$ cat config.mk
export PLATFORM = ihp-sg13g2
export DESIGN_NAME = cu_mem_lsu
export DESIGN_NICKNAME = d
export VERILOG_FILES = /design/src/rtl/cu_mem_lsu.sv
export SDC_FILE = /design/constraint.sdc
export NUM_CORES = 1
export LEC_CHECK = 0
export BUFFER_PORTS_ARGS = -buffer_cell sg13g2_buf_4
export CAP_MARGIN = 20
export CORE_MARGIN = 25
export CORE_UTILIZATION = 35
export CTS_BUF_LIST = sg13g2_buf_4 sg13g2_buf_8 sg13g2_buf_16
export DETAILED_ROUTE_END_ITERATION = 10
export SLEW_MARGIN = 25
export SYNTH_ARGS = -nofsm -noshare
export SYNTH_HDL_FRONTEND = slang
export SYNTH_SLANG_ARGS = --single-unit
$ cat constraint.sdc
create_clock -name soc_clk -period 5.5 [get_ports soc_clk]
set_input_delay 0.55 -clock soc_clk [delete_from_list [all_inputs] [get_ports soc_clk]]
set_output_delay 0.55 -clock soc_clk [all_outputs]
set_load 0.02 [all_outputs]
$ cat src/rtl/cu_mem_lsu.sv
// cu_mem_lsu: memory-stage load/store unit driving a req/ack MMU port with
// lane enables, load extension, and misalign/bus-error/timeout faults.
module cu_mem_lsu #(
  parameter int XLEN = 32,
  parameter int ADDR_W = 32,
  parameter int TIMEOUT_W = 8,
  localparam int LANES = XLEN / 8,
  localparam int OFFW = $clog2(LANES)
) (
  input  logic              soc_clk,
  input  logic              MEM_reset,
  input  logic              MEM_stall,
  input  logic              memfetch_start,
  input  logic [ADDR_W-1:0] addr,
  input  logic [LANES-1:0]  bits_to_access,
  input  logic              read_or_write,
  input  logic              sign_ext,
  input  logic [XLEN-1:0]   store_data,
  output logic              mmu_req,
  output logic              mmu_we,
  output logic [ADDR_W-1:0] mmu_addr,
  output logic [LANES-1:0]  mmu_be,
  output logic [XLEN-1:0]   mmu_wdata,
  input  logic              mmu_ack,
  input  logic              mmu_err,
  input  logic [XLEN-1:0]   mmu_rdata,
  output logic [XLEN-1:0]   MEM_data,
  output logic              MEM_done,
  output logic              MEM_busy,
  output logic              MEM_fault,
  output logic [1:0]        fault_cause
);
  typedef enum logic [1:0] {IDLE, REQ, DONE, FAULT} state_t;
  localparam logic [TIMEOUT_W-1:0] LAST = TIMEOUT_W'((1 << TIMEOUT_W) - 2);
  state_t state;
  logic [OFFW-1:0] off_q, off_in;
  logic [LANES-1:0] mask_q;
  logic sx_q, legal, sgn;
  logic [7:0] m8;
  logic [TIMEOUT_W-1:0] cnt;
  logic [XLEN-1:0] sh, ld;
  assign off_in = addr[OFFW-1:0];
  assign m8 = 8'(bits_to_access);
  assign legal = (m8 == 8'h01) || (m8 == 8'h03 && !addr[0]) ||
                 (m8 == 8'h0F && addr[1:0] == 2'b0) ||
                 (XLEN == 64 && m8 == 8'hFF && addr[2:0] == 3'b0);
  // masks are contiguous from lane 0, so the highest set lane holds the sign bit
  always_comb begin
    sh = mmu_rdata >> {off_q, 3'b0};
    sgn = 1'b0;
    ld = '0;
    for (int i = 0; i < LANES; i++)
      if (mask_q[i]) sgn = sh[8*i+7];
    for (int i = 0; i < LANES; i++)
      ld[8*i+:8] = mask_q[i] ? sh[8*i+:8] : {8{sgn & sx_q}};
  end
  always_ff @(posedge soc_clk or posedge MEM_reset) begin
    if (MEM_reset) begin
      state <= IDLE;
      off_q <= '0;
      mask_q <= '0;
      sx_q <= 1'b0;
      cnt <= '0;
      mmu_req <= 1'b0;
      mmu_we <= 1'b0;
      mmu_addr <= '0;
      mmu_be <= '0;
      mmu_wdata <= '0;
      MEM_data <= '0;
      MEM_done <= 1'b0;
      MEM_busy <= 1'b0;
      MEM_fault <= 1'b0;
      fault_cause <= 2'b00;
    end else begin
      case (state)
        IDLE: if (memfetch_start && !MEM_stall) begin
          off_q <= off_in;
          mask_q <= bits_to_access;
          sx_q <= sign_ext;
          cnt <= '0;
          mmu_we <= read_or_write;
          mmu_addr <= {addr[ADDR_W-1:OFFW], OFFW'(0)};
          mmu_be <= bits_to_access << off_in;
          mmu_wdata <= store_data << {off_in, 3'b0};
          MEM_busy <= 1'b1;
          if (legal) begin
            mmu_req <= 1'b1;
            state <= REQ;
          end else begin
            MEM_done <= 1'b1;
            MEM_fault <= 1'b1;
            fault_cause <= 2'b01;
            state <= FAULT;
          end
        end
        REQ: if (mmu_ack) begin
          mmu_req <= 1'b0;
          MEM_done <= 1'b1;
          MEM_fault <= mmu_err;
          fault_cause <= mmu_err ? 2'b10 : 2'b00;
          state <= mmu_err ? FAULT : DONE;
          if (!mmu_err && !mmu_we) MEM_data <= ld;
        end else if (cnt == LAST) begin
          mmu_req <= 1'b0;
          MEM_done <= 1'b1;
          MEM_fault <= 1'b1;
          fault_cause <= 2'b11;
          state <= FAULT;
        end else begin
          cnt <= cnt + 1'b1;
        end
        DONE, FAULT: if (!MEM_stall) begin
          MEM_done <= 1'b0;
          MEM_fault <= 1'b0;
          fault_cause <= 2'b00;
          MEM_busy <= 1'b0;
          state <= IDLE;
        end
        default: state <= IDLE;
      endcase
    end
  end
endmodule

$ cat ihp-sg13g2_excerpts/config.mk
# Some lines of ihp-sg13g2/config.mk
# A value set with ?= is a default, which the design's own settings replace.
export DONT_USE_CELLS += \
sg13g2_lgcp_1 \
sg13g2_sighold \
sg13g2_slgcp_1 \
sg13g2_dfrbp_2
export IO_PLACER_V ?= Metal2
export IO_PLACER_H ?= Metal3
export CORE_MARGIN ?= 17.5
export PLACE_DENSITY ?= 0.65
export MIN_ROUTING_LAYER    ?= Metal2
export MAX_ROUTING_LAYER    ?= Metal5
$ cat ihp-sg13g2_excerpts/tech.lef
# Some lines of ihp-sg13g2/lef/sg13g2_tech.lef
LAYER Metal2
  TYPE ROUTING ;
  DIRECTION VERTICAL ;
  PITCH 0.48 ;
  WIDTH 0.20 ;
END Metal2
LAYER Metal3
  TYPE ROUTING ;
  DIRECTION HORIZONTAL ;
  PITCH 0.42 ;
  WIDTH 0.20 ;
END Metal3
LAYER Metal4
  TYPE ROUTING ;
  DIRECTION VERTICAL ;
  PITCH 0.48 ;
  WIDTH 0.20 ;
END Metal4
LAYER Metal5
  TYPE ROUTING ;
  DIRECTION HORIZONTAL ;
  PITCH 0.42 ;
  WIDTH 0.20 ;
END Metal5
# Some lines of ihp-sg13g2/lef/sg13g2_stdcell.lef
SITE CoreSite
  CLASS CORE ;
  SIZE 0.48 BY 3.78 ;
END CoreSite
$ cat ihp-sg13g2_excerpts/setRC.tcl
# Some lines of ihp-sg13g2/setRC.tcl
# kohm/um and pF/um, for estimates until the routed wires are extracted.
set_layer_rc -layer Metal2 -resistance 2.53519E-03 -capacitance 1.69121E-04
set_layer_rc -layer Metal3 -resistance 1.54329E-03 -capacitance 1.82832E-04
set_layer_rc -layer Metal4 -resistance 6.31424E-04 -capacitance 1.66454E-04
set_layer_rc -layer Metal5 -resistance 6.84051E-04 -capacitance 8.57431E-05
set_wire_rc -signal -resistance 2.07259E-03 -capacitance 1.73072E-04
set_wire_rc -clock -resistance 2.48603E-03 -capacitance 1.44812E-04
$ cat ihp-sg13g2_excerpts/cells.lib
/* Parts of the Liberty data used for synthesis and timing (excerpt, values as in the source). It
   holds, for a selection of cell families, the type with the most total area after synthesis (run
   1). Some cells of the worst setup path after synthesis (run 1) are included. Some of that path's
   arcs have their delay table, in full. Of an arc's conditions, only those that set its delay on
   the path are kept. Other cells, attributes and tables are omitted. */
/* ihp-sg13g2/lib/sg13g2_stdcell_typ_1p20V_25C.lib */
library (sg13g2_stdcell_typ_1p20V_25C) {
  delay_model : table_lookup;
  capacitive_load_unit (1,pf);
  leakage_power_unit : "1pW";
  time_unit : "1ns";
  voltage_unit : "1V";
  input_threshold_pct_fall : 50;
  input_threshold_pct_rise : 50;
  nom_temperature : 25;
  nom_voltage : 1.2;
  output_threshold_pct_fall : 50;
  output_threshold_pct_rise : 50;
  slew_lower_threshold_pct_fall : 20;
  slew_lower_threshold_pct_rise : 20;
  slew_upper_threshold_pct_fall : 80;
  slew_upper_threshold_pct_rise : 80;
  operating_conditions (sg13g2_stdcell_typ_1p20V_25C) {
    process : 1;
    temperature : 25;
    voltage : 1.2;
  }
  lu_table_template (TIMING_DELAY_7x7ds1) {
    variable_1 : input_net_transition;
    variable_2 : total_output_net_capacitance;
  }
  cell (sg13g2_buf_8) {
    area : 23.5872;
    pin (X) {
      direction : "output";
      function : "A";
      timing () {
        related_pin : "A";
        timing_sense : positive_unate;
        timing_type : combinational;
        cell_rise (TIMING_DELAY_7x7ds1) {
          index_1 ("0.0186, 0.0966, 0.174, 0.3294, 0.6408, 1.263, 2.5074");
          index_2 ("0.001, 0.1872, 0.312, 0.5184, 0.864, 1.44, 2.4");
          values ( \
            "0.0558704, 0.128711, 0.172578, 0.244419, 0.365035, 0.565099, 0.898737", \
            "0.0936785, 0.167695, 0.211413, 0.283443, 0.403843, 0.604508, 0.938082", \
            "0.118276, 0.194256, 0.23788, 0.309986, 0.430223, 0.630608, 0.964049", \
            "0.153844, 0.234287, 0.277558, 0.348997, 0.468887, 0.668695, 1.00243", \
            "0.202884, 0.292883, 0.335451, 0.406911, 0.526009, 0.725633, 1.05896", \
            "0.269509, 0.377137, 0.419155, 0.489546, 0.608051, 0.806617, 1.13888", \
            "0.359444, 0.487487, 0.536873, 0.606497, 0.725066, 0.923544, 1.25452" \
          );
        }
      }
    }
    pin (A) {
      direction : "input";
      capacitance : 0.00856578;
    }
  }
  cell (sg13g2_dfrbpq_1) {
    area : 48.9888;
    cell_leakage_power : 510.516;
    pin (Q) {
      direction : "output";
      function : "IQ";
    }
    pin (CLK) {
      direction : "input";
      capacitance : 0.00276968;
    }
    pin (D) {
      direction : "input";
      capacitance : 0.00141962;
    }
    pin (RESET_B) {
      direction : "input";
      capacitance : 0.00508666;
    }
    ff (IQ,IQN) {
      clear : "RESET_B'";
      clocked_on : "CLK";
      next_state : "D";
    }
  }
  cell (sg13g2_mux2_1) {
    area : 18.144;
    cell_leakage_power : 246.339;
    pin (X) {
      direction : "output";
      function : "(!S*A0)+(S*A1)";
      timing () {
        related_pin : "S";
        timing_sense : negative_unate;
        timing_type : combinational;
        when : "(A0 * !A1)";
        cell_fall (TIMING_DELAY_7x7ds1) {
          index_1 ("0.0186, 0.0966, 0.174, 0.3294, 0.6408, 1.263, 2.5074");
          index_2 ("0.001, 0.0234, 0.039, 0.0648, 0.108, 0.18, 0.3");
          values ( \
            "0.138607, 0.204684, 0.240811, 0.299048, 0.395457, 0.555442, 0.821987", \
            "0.171992, 0.237997, 0.274246, 0.332492, 0.428918, 0.58914, 0.855724", \
            "0.193266, 0.259153, 0.295551, 0.353757, 0.450214, 0.610351, 0.876965", \
            "0.223782, 0.289763, 0.326061, 0.384371, 0.480781, 0.640974, 0.90745", \
            "0.268417, 0.334422, 0.370815, 0.429111, 0.525507, 0.685743, 0.952196", \
            "0.330238, 0.396961, 0.433315, 0.491585, 0.588106, 0.748273, 1.01484", \
            "0.412935, 0.481315, 0.517845, 0.576458, 0.672935, 0.833431, 1.0999" \
          );
        }
      }
    }
    pin (A0) {
      direction : "input";
      capacitance : 0.00278055;
    }
    pin (A1) {
      direction : "input";
      capacitance : 0.00288461;
    }
    pin (S) {
      direction : "input";
      capacitance : 0.00505031;
    }
  }
  cell (sg13g2_nand2_1) {
    area : 7.2576;
    cell_leakage_power : 81.2456;
    pin (Y) {
      direction : "output";
      function : "!(A*B)";
    }
    pin (A) {
      direction : "input";
      capacitance : 0.00288593;
    }
    pin (B) {
      direction : "input";
      capacitance : 0.00297812;
    }
  }
  cell (sg13g2_o21ai_1) {
    area : 9.072;
    cell_leakage_power : 126.64;
    pin (Y) {
      direction : "output";
      function : "!((A1+A2)*B1)";
    }
    pin (A1) {
      direction : "input";
      capacitance : 0.00337155;
    }
    pin (A2) {
      direction : "input";
      capacitance : 0.0033406;
    }
    pin (B1) {
      direction : "input";
      capacitance : 0.00320963;
    }
  }
}
### The excerpt's cells in the synthesized netlist (run 1)

Cells by type
* dfrbpq_1: count 122, total area 5976.6 um2
* mux2_1: count 93, total area 1687.4 um2
* o21ai_1: count 46, total area 417.3 um2
* nand2_1: count 45, total area 326.6 um2
* buf_8: count 5, total area 117.9 um2
* other types (34): count 291, total area 2740.6 um2
* total: count 602, total area 11266.4 um2

### Cell delays on the worst setup path before layout (run 1)

No wires, ideal clock.

* kind: input port to flip-flop
* arrival at the input port: 0.5500 ns

Arc by arc
* buf_8: timing arc A to X, transitions rise to rise, input transition 0.0000 ns, fanout 5, output load 0.0118 pF, arc delay 0.0511 ns, arrival at the output 0.6011 ns
* nand2b_1: timing arc A_N to Y, transitions rise to rise, input transition 0.0186 ns, fanout 2, output load 0.0059 pF, arc delay 0.0665 ns, arrival at the output 0.6675 ns
* a21oi_1: timing arc A1 to Y, transitions rise to fall, input transition 0.0365 ns, fanout 2, output load 0.0054 pF, arc delay 0.0654 ns, arrival at the output 0.7329 ns
* or2_1: timing arc B to X, transitions fall to fall, input transition 0.0544 ns, fanout 3, output load 0.0087 pF, arc delay 0.1230 ns, arrival at the output 0.8559 ns
* a221oi_1: timing arc A1 to Y, transitions fall to rise, input transition 0.0449 ns, fanout 4, output load 0.0172 pF, arc delay 0.2623 ns, arrival at the output 1.1182 ns
* mux2_1: timing arc S to X, transitions rise to fall, input transition 0.2812 ns, fanout 1, output load 0.0014 pF, arc delay 0.2156 ns, arrival at the output 1.3338 ns

* data arrival time: 1.3338 ns
* required time: 5.3779 ns
* slack: 4.0441 ns

==> reports/results.tsv, run 1 <==
metric	value	unit
post-detailed-route DRC marker count	0	
count of input and output buffers	212	
Peak supply drop	3030	uV
min Tclk post-route	1.71	ns
number of standard cells in the final layout excluding fillers	891	
root cell of the clock tree	buf_8	
initial antenna violation count	0	
area share of the largest cell type after synthesis	0.530	
instance count of the mapped netlist	602	
ranking of synthesized cells by area	dfrbpq_1, mux2_1, o21ai_1, nand2_1, a22oi_1	
count of unique library cells instantiated by Yosys	39	
number of nets in the final layout	995	
Synth warnings	1	
failing checks	fanout limit	
post-cts hold buffer count	0	
floorplan die height	229	microns
overall power of the completed layout	0.00448	W
# placed instances	836	
Resized Gates After CTS	0	
num tapcells	0	
Pleak	1120	nW
data required time of the worst path	5.75	ns
Final HPWL DP	24100	microns
first-pass detailed-route iteration total	4	
Starting Density	0.355	
most common library cell in the layout ignoring fill and taps	buf_4	
worst-case clock buffer depth	3	
Max transition margin	0.796	
result of the run	finished, violations left	
worst-path maximum fanout	8	
post-CTS repair timing setup buffer count	0	
utilization after layout	0.502	
First DRT Iteration DRCs	193	
combinational share of power	0.301	
clock network power share	0.269	
CORE AREA	31700	sq um
post-route ant nets	0	
arrival time reported for the critical path endpoint	1.96	ns
Startpoint Class	primary input	
Fmax	585	MHz
sw frac	0.258	
Yosys reg bits	122	
number of placement rows	47	
Reg power frac	0.430	
via count of the routed design	5194	
first-pass GRT wire length	42800	microns
crit end category	flop	
Overall Global Routing Usage	0.0742	
pins over their slew limit	0	
max-fanout violation count	1	
Avg WL per Cell	32.8	microns
final total negative setup slack	0	ns
Pint	0.00332	W
worst hold stages	2	
area growth from synthesis to layout	41.3	%
htree depth	5	
Die Footprint	52600	sq um
commonest non-fill, non-tap cells in the layout	buf_4, dfrbpq_1, mux2_1	
total clock buffers created by CTS	49	
Hold Violations, Final	0	
ports placed on the boundary	215	
detail-routed via count per cell	5.83	
Inserted Diodes	0	
clock-pin slew on the worst setup and hold paths	0.02	ns
slew at the pin closest to its max-slew limit	0.511	ns
Overflow after GRT	0	
Final Setup Violations	0	
total wire length	29200	microns
Fillers	1808	
number of clock sinks seen by CTS	122	
post-synthesis instance area	11300	sq um
Mapped Avg Cell Area	18.7	sq um
switching power of the nets	0.00116	W
layout cell share with drive strength beyond 1	0.303	
final worst hold slack	0.283	ns
unrepaired setup endpoints after global routing	no	
routability congestion estimate	0.601	
cell depth of the worst flop-to-flop path	7	
Power Dens Cells	282	nW/um^2
share of the yosys chip area belonging to registers	0.530	
largest net degree at the start of global routing	17	
worst clock skew	0.00626	ns
number of maximum-capacitance violations	0	
vias in the first global route	5679	
critical setup path kind	in -> reg	
dominant cell type by area after synthesis	dfrbpq_1	
final worst path period share	0.311	
clock tree from TritonCTS	done	
floorplan die width	229	microns
Clock Latency Late Sink	0.37	ns
path category of the worst min-delay check	reg -> reg	
final timing paths:
kind	from	to	slack (ns)
max	memfetch_start	mmu_wdata[27]	3.79
min	mmu_be[2]	mmu_be[2]	0.28
max reg2reg	state[1]	mmu_wdata[27]	3.84
min reg2reg	mmu_be[2]	mmu_be[2]	0.28
max in group asynchronous	MEM_reset	mmu_wdata[16]	4.21
min in group asynchronous	MEM_reset	mmu_addr[30]	0.67
metrics by stage:
step | setup WS, ns | cell area (sq um)
CTS | 3.78 | 15900
finish | 3.79 | 15900
detailed placement | 3.40 | 14400
floorplan | 2.65 | 11300
global placement | 3.44 | 14400
global route | 3.64 | 15900
worst max-delay path, stage by stage:
cell and delay (ns):
buf_4 0.07, nor2b_2 0.16, and2_1 0.18, buf_1 0.18, buf_1 0.23, buf_1 0.20
buf_1 0.20, mux2_1 0.19
kinds of logic after synthesis:
kind of cell | count (synthesis) | share of synthesized area
AO/OA/AOI/OAI | 120 | 0.110
XOR/XNOR | 5 | 0.00644
buffers and inverters | 85 | 0.0597
flip-flops | 122 | 0.530
multiplexers | 94 | 0.153
other | 1 | 0.000644
AND/OR/NAND/NOR | 175 | 0.140
power by group through the flow:
stage          combinational, W  clock (W)  sequential (W)
4_1_cts                 0.00137    0.00122         0.00193
2_1_floorplan          0.000575          0         0.00208
6_report                0.00135    0.00120         0.00193
3_5_place_dp            0.00137          0         0.00193
3_3_place_gp            0.00136          0         0.00194
5_1_grt                 0.00146    0.00127         0.00197
per-layer routing:
layer	GRT usage	routed length (microns)	vias to the layer above
Metal3	0.124	13800	51
Metal2	0.178	15100	2380
Metal4	0	325	0
Metal1	-	-	2763
Metal5	0	0	-
cell usage after synthesis:
cell type	count
and3_1	2
nor2_1	24
buf_4	2
a22oi_1	26
buf_8	5
xor2_1	2
or4_1	1
mux2_1	93
a21oi_2	1
o21ai_1	46
nor2b_1	23
buf_1	23
xnor2_1	3
and4_1	1
nand4_1	2
nand2b_1	6
nand2b_2	1
mux4_1	1
nand3b_1	11
or3_1	1
a21oi_1	26
inv_1	39
nor3_1	12
nor2b_2	1
nand3_1	23
dfrbpq_1	122
nor2_2	1
and2_1	13
a21o_1	10
nand2_1	45
or2_1	3
tielo	1
nor3_2	1
inv_4	1
a221oi_1	11
and2_2	1
buf_2	15
nor4_2	2
nor4_1	1
cell type report:
cell class                      instances  area, sq um  area share
Timing Repair Buffer                  278         3560       0.223
Sequential cell                       122         5980       0.375
Clock inverter                          6         32.7     0.00205
Clock buffer                           49         1500      0.0945
Inverter                               40          223      0.0140
Multi-Input combinational cell        394         4610       0.290
Tie cell                                2         14.5    0.000912
sequential cells by signal, indices dropped and copies added (netlist names):
name         count
MEM_data        32
mmu_wdata       32
mmu_addr        30
cnt              8
mask_q           4
mmu_be           4
fault_cause      2
off_q            2
state            2
MEM_busy         1
MEM_done         1
MEM_fault        1
mmu_req          1
mmu_we           1
sx_q             1
No activity file was read; power rests on OpenSTA's default activity.
==> run 2, diff against run 1 <==
Clock period 5.5 ns to 1.5 ns, I/O delays scaled along.
==> run 2 against run 1 <==
  * The run still ends with fanout limit unresolved
  * Register-to-register slack got worse by 3.6 ns
  * Highest routed layer unchanged
  * Cell area increased by 6.4%
  * Critical endpoint is now MEM_data[28]
  * Critical path depth decreased by 1
  * Setup slack got worse by 3.6 ns
  * Via count increased by 4.7%
==> reports/results.tsv, run 2 (synthesized netlist as in run 1, its figures left out) <==
metric	value	unit	change
Starting Density	0.355		unchanged
setup ws final	0.195	ns	-3.59 ns
min Tclk post-route	1.31	ns	
detail-routed via count per cell	5.68		-2.5%
path category of the worst min-delay check	in -> reg		
slowest cell on the critical path	dfrbpq_1		
post-CTS repair timing setup buffer count	0		unchanged
First DRT Iteration DRCs	213		+10%
count of input and output buffers	212		unchanged
arrival time reported for the critical path endpoint	1.55	ns	-0.41 ns
Fmax	766	MHz	
# placed instances	849		+1.6%
Largest regs	MEM_data x32, mmu_wdata x32, mmu_addr x30		
Final Setup Violations	0		unchanged
Crit Reg-Reg Endpoint	MEM_data[28]		
number of maximum-capacitance violations	0		unchanged
vias in the first global route	5889		+3.7%
initial antenna violation count	0		unchanged
Startpoint Class	flop		
slew at the pin closest to its max-slew limit	0.356	ns	-0.155 ns
commonest non-fill, non-tap cells in the layout	buf_4, dfrbpq_1, mux2_1		
data required time of the worst path	1.74	ns	-4.01 ns
Pleak	1090	nW	-2.9%
total wire length	30300	microns	+3.5%
final worst path period share	0.870		
cells along the critical path	buf_1 > and2_1 > a22oi_1 > and2_1 > a221oi_1 > buf_1 > nand3b_1		
total clock buffers created by CTS	49		unchanged
Power Dens Cells	978	nW/um^2	+250%
worst hold stages	3		+1
number of placement rows	47		unchanged
layout cell share with drive strength beyond 1	0.294		-0.00940
pins over their slew limit	0		unchanged
hold wc startpoint	mmu_rdata[17]		
number of nets in the final layout	1061		+6.6%
cell depth of the worst flop-to-flop path	7		unchanged
first-pass detailed-route iteration total	4		unchanged
setup slack at placement	0.204	ns	-3.19 ns
worst-case clock buffer depth	3		unchanged
Overall Global Routing Usage	0.0769		+0.00271
worst clock skew	0.00635	ns	+0.0000833 ns
floorplan die width	229	microns	unchanged
number of clock sinks seen by CTS	122		unchanged
stages on the worst setup path	7		-1
floorplan die height	229	microns	unchanged
Register-to-Register Setup Slack	0.19	ns	-3.65 ns
clock tree from TritonCTS	done		
Overflow after GRT	0		unchanged
htree depth	5		unchanged
overall power of the completed layout	0.0166	W	+270%
area growth from synthesis to layout	50.3	%	
first-pass GRT wire length	44300	microns	+3.6%
crit end category	flop		
unrepaired setup endpoints after global routing	no		
max-fanout violation count	1		unchanged
clock-pin slew on the worst setup and hold paths	0.02	ns	about the same
Fillers	1682		-7.0%
Peak supply drop	13600	uV	+350%
worst-path maximum fanout	8		unchanged
Max transition margin	0.858		+0.0618
failing checks	fanout limit		
hold endpoint	MEM_data[9]		
ports placed on the boundary	215		unchanged
largest net degree at the start of global routing	17		unchanged
Hold Violations, Final	0		unchanged
number of standard cells in the final layout excluding fillers	957		+7.4%
via count of the routed design	5440		+4.7%
most common library cell in the layout ignoring fill and taps	buf_4		
critical setup path kind	reg -> reg		
worst reg2reg startpoint	off_q[0]		
num tapcells	0		unchanged
kind of cell adding the most delay to the critical path	buffers and inverters		
result of the run	finished, violations left		
post-detailed-route DRC marker count	0		unchanged
Clock Latency Late Sink	0.37	ns	about the same
Final HPWL DP	24400	microns	+1.1%
Resized Gates After CTS	0		unchanged
Avg WL per Cell	31.6	microns	-3.6%
final total negative setup slack	0	ns	unchanged
highest cell delay on the worst timing path	0.25	ns	+0.02 ns
CORE AREA	31700	sq um	unchanged
WP buf/inv	2		-3
post-route ant nets	0		unchanged
root cell of the clock tree	buf_8		
Die Footprint	52600	sq um	unchanged
final worst hold slack	0.0238	ns	-0.259 ns
routability congestion estimate	0.608		+1.3%
Inserted Diodes	0		unchanged
[run 2: report_power, final]
group | switching (W) | internal, W
Sequential | 0.000658 | 0.00643
Clock | 0.00123 | 0.00317
Combinational | 0.00238 | 0.00269
Total | 0.00427 | 0.0123
[run 2: final cells by class]
cell class	instances	area [sq um]	area share
inverters	40	225	0.0133
clock buffers	49	1500	0.0888
repair buffers	344	4570	0.270
multi-input cells	394	4610	0.272
clock inverters	6	32.7	0.00193
flip-flops and latches	122	5980	0.353
tie cells	2	14.5	0.000857
[run 2: per-stage QoR]
| stage | util | cell area (sq um) |
|---|---|---|
| after detailed placement | 0.458 | 14500 |
| final | 0.534 | 16900 |
| after CTS | 0.534 | 16900 |
| after floorplan | - | 11300 |
| after global placement | 0.458 | 14500 |
| after global routing | 0.534 | 16900 |
[run 2: routing by layer]
metal | global-route usage | routed length (microns)
Metal2 | 0.183 | 15700
Metal3 | 0.130 | 14300
Metal4 | 0 | 283
Metal5 | 0 | 0
[run 2: how the worst max path moves through the flow]
stage	startpoint	endpoint	slack, ns
6_report	off_q[0]	MEM_data[28]	0.19
5_1_grt	off_q[0]	MEM_data[28]	0.08
4_1_cts	off_q[0]	MEM_data[28]	0.20
3_5_place_dp	mmu_ack	MEM_data[14]	0.20
3_3_place_gp	memfetch_start	mmu_addr[4]	0.23
2_1_floorplan	MEM_reset	MEM_busy	0.07
[run 2: worst min-delay path: stages]
cell and delay [ns]:
buf_4 0.06, a22oi_1 0.06, a221oi_1 0.07
[run 2: what timing repair did]
action	CTS	global route
endpoints found under the hold margin	55	0
hold buffers	53	0
endpoints found under the setup margin	0	0
==> run 3, diff against run 2 <==
Settings changed: CTS_BUF_LIST sg13g2_buf_4 sg13g2_buf_8 sg13g2_buf_16 to sg13g2_buf_8.
==> run 3 against run 2 <==
  * The run still ends with fanout limit unresolved
  * Die area unchanged
  * Clock skew shrank 0.00070 ns
  * Cell count shrank 5.4%
  * Critical path type unchanged
==> reports/results.tsv, run 3 (synthesized netlist as in run 1, its figures left out) <==
metric	value	unit	change
largest net degree at the start of global routing	17		unchanged
post-route ant nets	0		unchanged
crit end category	flop		
commonest non-fill, non-tap cells in the layout	buf_4, dfrbpq_1, mux2_1		
htree depth	5		unchanged
floorplan die width	229	microns	unchanged
Avg WL per Cell	32.3	microns	+2.2%
post-detailed-route DRC marker count	0		unchanged
clock tree from TritonCTS	done		
first-pass GRT wire length	42700	microns	-3.6%
Resized Gates After CTS	0		unchanged
Peak supply drop	10100	uV	-26%
Overall Global Routing Usage	0.0745		-0.00239
worst-path maximum fanout	8		unchanged
final worst path period share	0.875		+0.00474
root cell of the clock tree	buf_8		
setup ws final	0.188	ns	-0.00710 ns
unrepaired setup endpoints after global routing	no		
count of input and output buffers	212		unchanged
critical setup path kind	reg -> reg		
number of nets in the final layout	1009		-4.9%
Clock Latency Late Sink	0.30	ns	-0.07 ns
result of the run	finished, violations left		
number of placement rows	47		unchanged
Metal4 routed wirelength	301	microns	+6.4%
data required time of the worst path	1.68	ns	-0.06 ns
total wire length	29200	microns	-3.3%
overall power of the completed layout	0.0155	W	-6.2%
worst reg2reg startpoint	off_q[0]		
Fmax	762	MHz	-0.54%
worst-case clock buffer depth	3		unchanged
number of maximum-capacitance violations	0		unchanged
slew at the pin closest to its max-slew limit	0.360	ns	+0.00362 ns
initial antenna violation count	0		unchanged
Hold Violations, Final	0		unchanged
routability congestion estimate	0.608		unchanged
routed wl Metal3	14000	microns	-1.5%
CORE AREA	31700	sq um	unchanged
Overflow after GRT	0		unchanged
max-fanout violation count	1		unchanged
first-pass detailed-route iteration total	4		unchanged
pins over their slew limit	0		unchanged
Pleak	1130	nW	+3.5%
final total negative setup slack	0	ns	unchanged
failing checks	fanout limit		
Final HPWL DP	24400	microns	unchanged
hold endpoint	mmu_wdata[2]		
min Tclk post-route	1.31	ns	+0.00710 ns
vias in the first global route	5679		-3.6%
detail-routed via count per cell	5.83		+2.5%
setup slack at placement	0.204	ns	unchanged
Power Dens Cells	987	nW/um^2	+0.97%
path category of the worst min-delay check	in -> reg		
hold wc startpoint	store_data[2]		
Register Area	5980	sq um	unchanged
Crit Reg-Reg Endpoint	MEM_data[28]		
via count of the routed design	5272		-3.1%
worst clock skew	0.00565	ns	-0.000696 ns
floorplan die height	229	microns	unchanged
utilization after layout	0.496		-0.0377
Metal2 wire length	14800	microns	-5.7%
layout cell share with drive strength beyond 1	0.310		+0.0169
Fillers	1797		+6.8%
number of clock sinks seen by CTS	122		unchanged
Inserted Diodes	0		unchanged
cell depth of the worst flop-to-flop path	7		unchanged
area taken by multi-input logic gates	4610	sq um	unchanged
most common library cell in the layout ignoring fill and taps	buf_4		
Max transition margin	0.856		-0.00144
worst hold stages	3		unchanged
First DRT Iteration DRCs	248		+16%
ports placed on the boundary	215		unchanged
total clock buffers created by CTS	49		unchanged
clock-pin slew on the worst setup and hold paths	0.02	ns	about the same
Register-to-Register Setup Slack	0.19	ns	about the same
arrival time reported for the critical path endpoint	1.49	ns	-0.06 ns
Startpoint Class	flop		
num tapcells	0		unchanged
area growth from synthesis to layout	39.6	%	
Final Setup Violations	0		unchanged
Starting Density	0.355		unchanged
Largest regs	MEM_data x32, mmu_wdata x32, mmu_addr x30		
Die Footprint	52600	sq um	unchanged
==> run 3: changes by cell type in the layout (fill, tap and decap cells not counted) <==
cell / delta
buf_16: -16
buf_8: +16
dlygate4sd3_1: -52
==> run 3: how the worst max path moves through the flow <==
stage                   start           end  slack, ns
4_1_cts              off_q[0]  MEM_data[28]       0.20
5_1_grt              off_q[0]  MEM_data[28]       0.08
2_1_floorplan       MEM_reset      MEM_busy       0.07
3_5_place_dp          mmu_ack  MEM_data[14]       0.20
3_3_place_gp   memfetch_start   mmu_addr[4]       0.23
6_report             off_q[0]  MEM_data[28]       0.19
==> run 3: power by group <==
part	internal [W]	total [W]	switching, W
combinational	0.00262	0.00496	0.00234
sequential	0.00643	0.00708	0.000646
clock	0.00239	0.00350	0.00110
==> run 3: what timing repair did <==
| action | 4_1_cts | 5_1_grt |
|---|---|---|
| setup buffers | 0 | 0 |
| hold endpoints to repair | 0 | 1 |
| hold buffers | 0 | 1 |
| setup endpoints to repair | 0 | 0 |
==> run 3: critical path: stages, from the launching register on <==
cell	delay (ns)
dfrbpq_1	0.25
buf_1	0.17
and2_1	0.12
a22oi_1	0.10
and2_1	0.11
a221oi_1	0.14
buf_1	0.19
nand3b_1	0.11
==> run 3: stage by stage <==
step           hold WS (ns)  area, sq um  instances
2_1_floorplan         0.246        11300        603
3_3_place_gp          0.275        14500        849
3_5_place_dp          0.283        14500        849
4_1_cts             0.00201        15700        904
5_1_grt             0.00468        15700        905
6_report             0.0250        15700        905
==> run 3: cell type report <==
cell class | instances | area share
clock inverter | 6 | 0.00208
inverter | 40 | 0.0143
timing repair buffer | 292 | 0.236
sequential | 122 | 0.380
tie | 2 | 0.000923
multi-input combinational | 394 | 0.293
clock buffer | 49 | 0.0735
==> run 3: metal layers <==
layer   up-vias  share of wire  global-route usage
Metal5        -         0.0026                   0
Metal4        2          0.010                   0
Metal3       55           0.48               0.129
Metal2     2418           0.51               0.173
Metal1     2797              -                   -
